$ cat config.mk
export PLATFORM = ihp-sg13g2
export DESIGN_NAME = operation_select_mux
export DESIGN_NICKNAME = d
export VERILOG_FILES = /design/src/rtl/opmux_pkg.sv /design/src/rtl/opmux_hex_seg.sv /design/src/rtl/operation_select_mux.sv
export SDC_FILE = /design/constraint.sdc
export NUM_CORES = 1
export LEC_CHECK = 0
export CAP_MARGIN = 0
export CORE_AREA = 18 18 81 84
export CTS_CLUSTER_DIAMETER = 200
export DETAILED_ROUTE_END_ITERATION = 7
export DIE_AREA = 0 0 99 102
export DONT_BUFFER_PORTS = 1
export PLACE_DENSITY = 0.45
export SLEW_MARGIN = 20
export SYNTH_ARGS = -nofsm -noshare
export SYNTH_HDL_FRONTEND = slang
export SYNTH_HIERARCHICAL = 1
export SYNTH_SLANG_ARGS = --single-unit
$ cat constraint.sdc
create_clock -name clk -period 1.3 [get_ports clk]
set_input_delay 0.195 -clock clk [delete_from_list [all_inputs] [get_ports clk]]
set_output_delay 0.195 -clock clk [all_outputs]
set_load 0.005 [all_outputs]
$ cat src/rtl/opmux_pkg.sv
// Shared constants for the operation select mux: mode codes, bus widths and
// active-high hex segment patterns (bit0=a .. bit6=g).
package opmux_pkg;

    localparam int RESULT_W = 5;
    localparam int SEG_W    = 7;

    localparam logic [1:0] MODE_PIPO = 2'b00;
    localparam logic [1:0] MODE_ALU  = 2'b01;
    localparam logic [1:0] MODE_MOD5 = 2'b10;
    localparam logic [1:0] MODE_SSD  = 2'b11;

    localparam logic [SEG_W-1:0] SEG_BLANK = 7'b0000000;

    // Patterns written gfedcba, so the MSB is segment g.
    localparam logic [SEG_W-1:0] SEG_HEX_0 = 7'b0111111;
    localparam logic [SEG_W-1:0] SEG_HEX_1 = 7'b0000110;
    localparam logic [SEG_W-1:0] SEG_HEX_2 = 7'b1011011;
    localparam logic [SEG_W-1:0] SEG_HEX_3 = 7'b1001111;
    localparam logic [SEG_W-1:0] SEG_HEX_4 = 7'b1100110;
    localparam logic [SEG_W-1:0] SEG_HEX_5 = 7'b1101101;
    localparam logic [SEG_W-1:0] SEG_HEX_6 = 7'b1111101;
    localparam logic [SEG_W-1:0] SEG_HEX_7 = 7'b0000111;
    localparam logic [SEG_W-1:0] SEG_HEX_8 = 7'b1111111;
    localparam logic [SEG_W-1:0] SEG_HEX_9 = 7'b1101111;
    localparam logic [SEG_W-1:0] SEG_HEX_A = 7'b1110111;
    localparam logic [SEG_W-1:0] SEG_HEX_B = 7'b1111100;
    localparam logic [SEG_W-1:0] SEG_HEX_C = 7'b0111001;
    localparam logic [SEG_W-1:0] SEG_HEX_D = 7'b1011110;
    localparam logic [SEG_W-1:0] SEG_HEX_E = 7'b1111001;
    localparam logic [SEG_W-1:0] SEG_HEX_F = 7'b1110001;

    function automatic logic [SEG_W-1:0] hex_to_seg(input logic [3:0] digit);
        logic [SEG_W-1:0] seg;
        case (digit)
            4'h0:    seg = SEG_HEX_0;
            4'h1:    seg = SEG_HEX_1;
            4'h2:    seg = SEG_HEX_2;
            4'h3:    seg = SEG_HEX_3;
            4'h4:    seg = SEG_HEX_4;
            4'h5:    seg = SEG_HEX_5;
            4'h6:    seg = SEG_HEX_6;
            4'h7:    seg = SEG_HEX_7;
            4'h8:    seg = SEG_HEX_8;
            4'h9:    seg = SEG_HEX_9;
            4'hA:    seg = SEG_HEX_A;
            4'hB:    seg = SEG_HEX_B;
            4'hC:    seg = SEG_HEX_C;
            4'hD:    seg = SEG_HEX_D;
            4'hE:    seg = SEG_HEX_E;
            default: seg = SEG_HEX_F;
        endcase
        return seg;
    endfunction

endpackage

$ cat src/rtl/opmux_hex_seg.sv
// Combinational 4-bit to 7-segment hex decoder, active-high, bit0=a .. bit6=g.
module opmux_hex_seg
    import opmux_pkg::*;
(
    input  logic [3:0]       i_digit,
    output logic [SEG_W-1:0] o_seg
);

    assign o_seg = hex_to_seg(i_digit);

endmodule

$ cat src/rtl/operation_select_mux.sv
// Registered selector of PIPO / ALU / MOD5 / SSD results with one cycle latency.
// Define OPMUX_SSD_ECHO_EN to show result_out[3:0] as hex on ssd when sel != 11.
module operation_select_mux
    import opmux_pkg::*;
(
    input  logic                clk,
    input  logic                reset,
    input  logic [1:0]          sel,
    input  logic [3:0]          pipo_out,
    input  logic [RESULT_W-1:0] alu_out,
    input  logic [2:0]          mod5_out,
    input  logic [SEG_W-1:0]    ssd_out,
    output logic [RESULT_W-1:0] result_out,
    output logic [SEG_W-1:0]    ssd,
    output logic [1:0]          mode_out
);

    logic [RESULT_W-1:0] w_result_next;
    logic [SEG_W-1:0]    w_ssd_next;
    logic [SEG_W-1:0]    w_echo_seg;

    logic [RESULT_W-1:0] r_result;
    logic [SEG_W-1:0]    r_ssd;
    logic [1:0]          r_mode;

    // Only the selected source reaches the result; others are never read.
    always_comb begin
        w_result_next = '0;
        case (sel)
            MODE_PIPO: w_result_next = {1'b0, pipo_out};
            MODE_ALU:  w_result_next = alu_out;
            MODE_MOD5: w_result_next = {2'b00, mod5_out};
            MODE_SSD:  w_result_next = '0;
            default:   w_result_next = '0;
        endcase
    end

`ifdef OPMUX_SSD_ECHO_EN
    opmux_hex_seg u_hex_seg (
        .i_digit (w_result_next[3:0]),
        .o_seg   (w_echo_seg)
    );
`else
    assign w_echo_seg = SEG_BLANK;
`endif

    always_comb begin
        w_ssd_next = w_echo_seg;
        if (sel == MODE_SSD) begin
            w_ssd_next = ssd_out;
        end
    end

    always_ff @(posedge clk or posedge reset) begin
        if (reset) begin
            r_result <= '0;
            r_ssd    <= SEG_BLANK;
            r_mode   <= MODE_PIPO;
        end else begin
            r_result <= w_result_next;
            r_ssd    <= w_ssd_next;
            r_mode   <= sel;
        end
    end

    assign result_out = r_result;
    assign ssd        = r_ssd;
    assign mode_out   = r_mode;

endmodule

; Word-level counts from Yosys, hierarchy flattened
; Index checks and enable logic that the tools add are counted.
[totals]
mem_bits_rw = 0
out_inout_bits = 14
latchBits = 0
ff_bits = 14
romBits = 0
mem_count = 0
wordCells = 9
[classes]
bitwise = 0
div = 0
n_addsub = 0
muxes = 2
shift = 0
n_mul = 0
n_reduce_logical = 1
order_cmp = 0
eq_ne = 3
[ops]
columns = operator, n
row1 = $pmux 5 s4, 1
row2 = $mux 7, 1
row3 = $eq 2x2->1 const B, 2
row4 = $eq 2x1->1 const B, 1
row5 = $logic_not 2->1, 1

; Depth between registers and ports, before layout
; Gate-level depths: netlist (run 1).
[logic_depth]
depth_word = 2
mapped_depth = 4
mapped_depth_nobuf = 2

; Worst setup path before layout (run 1)
; Ideal clock, no wire load.
[synth_timing]
path_type = input to register
startpoint = in sel[1]
endpoint = reg r_result[0] (netlist: result_out[0])
arrival_ns = 0.507
path_slack_ns = 0.671
n_path_buf = 1
path_stages = 3
setup_ns = 0.122
cell_sequence = buf_8 -> mux2_1 -> mux2_1
[synth_between]
elab_chain_cells = 2
word_cells_on_any_way = 5
classes_between = eq/ne: 3 / mux: 1 / reduce/logical: 1
[synth_rtl]
columns = element, line_no
row1 = from (decl), operation_select_mux.sv:8  ; input logic [1:0] sel,
row2 = "$eq 2x2->1, or another cell as far along", operation_select_mux.sv:29  ; case (sel)
row3 = $pmux 5 s4 *, operation_select_mux.sv:29
row4 = via w_result_next[0], operation_select_mux.sv:18  ; logic [RESULT_W-1:0] w_result_next;
row5 = to (signal assigned), operation_select_mux.sv:60  ; r_result <= w_result_next;
row6 = to (decl), operation_select_mux.sv:22  ; logic [RESULT_W-1:0] r_result;
; Mark *: on every way through the listed nets, which the timed path passes. The rest lies on a longest branch.

==> metrics.txt, run 1 <==
PD cells 772.6 nW/um^2; RSZ-0062 raised after global routing no; Die Span Y 102 um; Clock transition at path regs 0.07 ns; CP max FO 8; syn nets 62; Die X 99 um; cell internal pwr approximately 660 uW; Comb power frac 0.037; worst slew pin tran 0.1982 ns; Worst Setup End Kind asynchronous set/reset pin; # H-tree levels 1; Metal4 wire len 0 um; max-slew violation count 0; Fmax 1747 MHz; proportion of layout cells with a drive suffix above 1 0.07317; Pre-Repair DR Iteration Count 2; sequential share of the synthesized area 0.6987; post-route ant nets 0; area fraction in compound gates after synthesis 0.009242; XOR/XNOR share of the synthesized area 0; Crit Path Category in2async; minimum clock period roughly 0.57 ns; Final GP Congestion 0.5344; CP Data Required Time 1.30 ns; P_sw 93.29 uW; Worst Hold Class in2reg; max-cap violation count 0; antenna violations before repair 0; Leakage 194.6 nW; Slew Limit Headroom 0.9210; switching part of the total 0.1235; cell area after synthesis a little under 1000 um^2; crit-path cells inv_1 -> buf_1; Fin. Hold Viols 0; synth unique cells 10; status complete, no violations; post-synthesis mux area share 0.1109; Critical Path Max Stage Delay 0.23 ns; first-pass GRT wire length about 2.4 mm; cts repair resizes 0; highest routing layer actually used Metal3; final worst-path cycle share 0.4402; hold buffers post-CTS 0; vias in the first global route ~260; routed length per placed instance 44.32 um; Post-Syn Instances 39; Metal2 WL 816 um; Fill cells approximately 270; largest family of logic cells by synthesized area simple AND/OR/NAND/NOR gates; Worst setup SP type input port; largest net degree at the start of global routing 11; DR WL Metal3 1.001 mm; die area 10100 um^2; # diodes 0; CP top delay family buffers and inverters; max-fanout violation count 0; # port buffers 0; clock power share 0.161; Post-Place Setup Slack 0.5240 ns; GRT overflow 0; n_taps 0; DR iter-0 viols 4; Initial Utilization 0.2448; Syn Area/Cell 25.17 um^2; Warnings, synthesis 3; drt total wl ~1.8 mm; Ports 37; clock buffer count from CTS 3; final worst slack 0.7277 ns; # rows 17; clk sinks 14; DRC errors left 0; Sequential Power Share 0.802; synthesis-stage register bit count 14; highest-delay cell along the critical path buf_1; Setup Buffers After CTS 0; HPWL Detailed 1.528 mm; GRT Total Usage 0.02566; Sum Neg Setup Slack 0 ns; clock root cell buf_2; vias per cell around 6; CTS tree done; Post-DP Area 950.7 um^2; Layout area overhead -0.3696%; Max Root-Sink Buffers 2; Buf/Inv on CP 2; crit path DAT 0.57 ns; via count 239; # nets final 66; Setup violations, final 0; Core Area 4010 um^2; Final Cell Area 978.0 um^2; VDD IR-drop max ~2800 uV; simple-gate area share of the yosys netlist 0.1368
placed cells by master (no fill, tap or decap):
cell type  count
a21oi_1        1
and2_1         9
buf_1          1
buf_2          3
dfrbpq_1      14
inv_1          1
mux2_1         6
nand2_1        1
nand2b_1       1
nor2b_1        4
cell type report:
cell class	count	area [um^2]	share of cell area
sequential	14	685.8	0.7013
multi-input combinational	22	252.2	0.2579
clock buffer	3	27.22	0.02783
timing repair buffer	1	7.258	0.007421
inverter	1	5.443	0.005566
routing by layer:
| metal | vias to the layer above | GRT usage |
|---|---|---|
| Metal1 | 139 | - |
| Metal3 | 0 | 0.04868 |
| Metal2 | 100 | 0.05407 |
| Metal4 | 0 | 0 |
| Metal5 | - | 0 |
worst paths after layout:
| kind | end | slack [ns] | depth (start not counted) | startpoint |
|---|---|---|---|---|
| max | result_out[2] | 0.73 | 2 | reset |
| min | mode_out[0] | 0.05 | 0 | sel[0] |
| max in group clk | result_out[2] | 0.73 | 0 | result_out[2] |
| min in group asynchronous | ssd[4] | 0.32 | 1 | reset |
power by group through the flow:
stage	clock network (mW)	logic (mW)	registers [mW]
after CTS	0.128	0.0286	0.606
after global placement	0	0.0281	0.618
after global routing	0.142	0.0304	0.606
after detailed placement	0	0.0285	0.618
after floorplan	0	0.0309	0.613
final	0.122	0.0278	0.606
per-stage QoR:
stage	hold slack (ns)	instances	util	total power, mW
global placement	0.2306	38	0.2371	0.6463
CTS	0.04021	41	0.2439	0.7635
global route	0.02129	41	0.2439	0.7783
finish	0.04857	41	0.2439	0.7556
floorplan	0.2272	39	-	0.6438
detailed placement	0.2306	38	0.2371	0.6463
cell families after synthesis:
family | Yosys count
multiplexers | 6
flip-flops | 14
AO/OA/AOI/OAI | 1
AND/OR/NAND/NOR | 15
buffers and inverters | 3
state kept, by name, indices dropped and copies added, names as in the netlist:
signal,cells
ssd,7
result_out,5
mode_out,2
synth_stat cells:
library cell  count  area (um^2)
a21oi_1           1        9.072
and2_1            9        81.65
buf_4             1        14.52
buf_8             1        23.59
dfrbpq_1         14        685.8
inv_1             1        5.443
mux2_1            6        108.9
nand2_1           1        7.258
nand2b_1          1        9.072
nor2b_1           4        36.29
Note: power is estimated with default switching activity, not from simulation.
==> run 2, diff against run 1 <==
clock period = 0.8 ns   (was 1.3 ns; I/O delays follow)
==> run 2 against run 1 <==
Net effect: non-clock buffer count rose by 3; combinational power up 92%; critical path type is now in2reg; highest routed layer unchanged; critical endpoint is now result_out[3]; final area up 4.3%; global-route usage grew 0.11 points.
==> metrics.txt, run 2 (same netlist as run 1, synthesis figures left out) <==
max-slew violation count 0 (unchanged); die area 10100 um^2 (unchanged); Buf/Inv on CP 1 (was 2); max-fanout violation count 0 (unchanged); Fin. Hold Viols 0 (unchanged); crit path DAT 0.58 ns (was 0.57 ns); VDD IR-drop max 4048 uV (was 2759 uV); CP Data Required Time 0.85 ns (was 1.30 ns); Fill cells 276 (was 268); Final GP Congestion 0.5321 (was 0.5344); # diodes 0 (unchanged); antenna violations before repair 0 (unchanged); Worst setup SP type input port (unchanged); # port buffers 0 (unchanged); # nets final 69 (was 66); Crit Path Category in2reg (was in2async); # H-tree levels 1 (unchanged); Final Cell Area 1020 um^2 (was 978.0 um^2); Ports 37 (unchanged); routed length per placed instance 41.91 um (was 44.32 um); Critical Path Max Stage Delay 0.39 ns (was 0.23 ns); cts repair resizes 0 (unchanged); worst slew pin tran 0.1305 ns (was 0.1982 ns); Core Util, Final 0.2543 (was 0.2439); Sum Neg Setup Slack 0 ns (unchanged); post-route ant nets 0 (unchanged); RSZ-0062 raised after global routing no (unchanged); # rows 17 (unchanged); final worst slack 0.2667 ns (was 0.7277 ns); vias in the first global route 287 (was 264); CP max FO 9 (was 8); final worst-path cycle share 0.6666; CTS tree done (unchanged); vias per cell 5.545 (was 5.829); CP startpoint sel[1] (was reset); DRC errors left 0 (unchanged); CP top delay family buffers and inverters (unchanged); Metal2 WL 776 um (was 816 um); GRT overflow 0 (unchanged); via count 244 (was 239); clk sinks 14 (unchanged); Worst Hold Class in2reg (unchanged); Pre-Repair DR Iteration Count 2 (unchanged); Fin Hold WS 0.02580 ns (was 0.04857 ns); largest net degree at the start of global routing 10 (was 11); max reg flops 7 (unchanged); Clock transition at path regs 0.07 ns (about the same); Setup violations, final 0 (unchanged); Worst Setup End Kind register (was asynchronous set/reset pin); Slew Limit Headroom 0.9479 (was 0.9210); most frequent cells in the layout dfrbpq_1 (14), and2_1 (9), mux2_1 (6), nor2b_1 (4), buf_2 (4) (was dfrbpq_1 (14), and2_1 (9), mux2_1 (6), nor2b_1 (4), buf_2 (3)); Die X 99 um (unchanged); DR WL Metal3 1.067 mm (was 1.001 mm); GRT Total Usage 0.02680 (was 0.02566); Post-Place Setup Slack 0.2410 ns (was 0.5240 ns); max-cap violation count 0 (unchanged); status complete, no violations (unchanged); Core Area 4010 um^2 (unchanged); Initial Utilization 0.2448 (unchanged); Post-DP Area 959.8 um^2 (was 950.7 um^2); clock root cell buf_2 (unchanged); highest-delay cell along the critical path dlygate4sd3_1 (was buf_1); Die Span Y 102 um (unchanged); n_taps 0 (unchanged); Fmax 1875 MHz; proportion of layout cells with a drive suffix above 1 0.09091 (was 0.07317); crit-path cells dlygate4sd3_1 -> a21oi_1 (was inv_1 -> buf_1); Max Root-Sink Buffers 2 (unchanged); first-pass GRT wire length 2.584 mm (was 2.433 mm); commonest non-fill, non-tap cell in the layout dfrbpq_1 (unchanged); HP Start alu_out[4] (was sel[0]); PD cells 1208 nW/um^2 (was 772.6 nW/um^2); drt total wl 1.844 mm (was 1.817 mm); DR iter-0 viols 2 (was 4); Metal4 wire len 0 um (unchanged); minimum clock period 0.5333 ns; Leakage 190.4 nW (was 194.6 nW); clock buffer count from CTS 3 (unchanged); Layout area overhead 3.881% (was -0.3696%)
==> run 2: cell type report <==
| type | instances | area, um^2 | area share |
|---|---|---|---|
| Multi-Input combinational cell | 22 | 252.2 | 0.2473 |
| Timing Repair Buffer | 4 | 48.99 | 0.04804 |
| Inverter | 1 | 5.443 | 0.005338 |
| Sequential cell | 14 | 685.8 | 0.6726 |
| Clock buffer | 3 | 27.22 | 0.02669 |
==> run 2: worst paths after layout <==
kind                                  to  slack [ns]  depth (start not counted)
worst max-delay path       result_out[3]        0.27                          2
worst min-delay path       result_out[4]        0.03                          1
max in group asynchronous         ssd[2]        0.43                          2
min in group asynchronous    mode_out[0]        0.18                          1
==> run 2: per-stage QoR <==
| step | cells | total power, mW |
|---|---|---|
| finish | 44 | 1.232 |
| global route | 44 | 1.274 |
| CTS | 44 | 1.247 |
| detailed placement | 39 | 1.051 |
| global placement | 39 | 1.051 |
| floorplan | 39 | 1.046 |
==> run 2: per-layer routing <==
layer,up-vias,part of all wire,global-route usage
Metal1,146,-,-
Metal2,98,0.42,0.05313
Metal3,0,0.58,0.05351
Metal4,0,0,0
Metal5,-,0,0
==> run 2: what timing repair did <==
action | CTS | global route
setup buffers | 0 | 0
endpoints found under the hold margin | 3 | 0
hold buffers | 2 | 0
==> run 2: power breakdown <==
group	internal, mW	switching, mW
sequential	0.973	0.0117
clock	0.0752	0.119
combinational	0.0349	0.0185
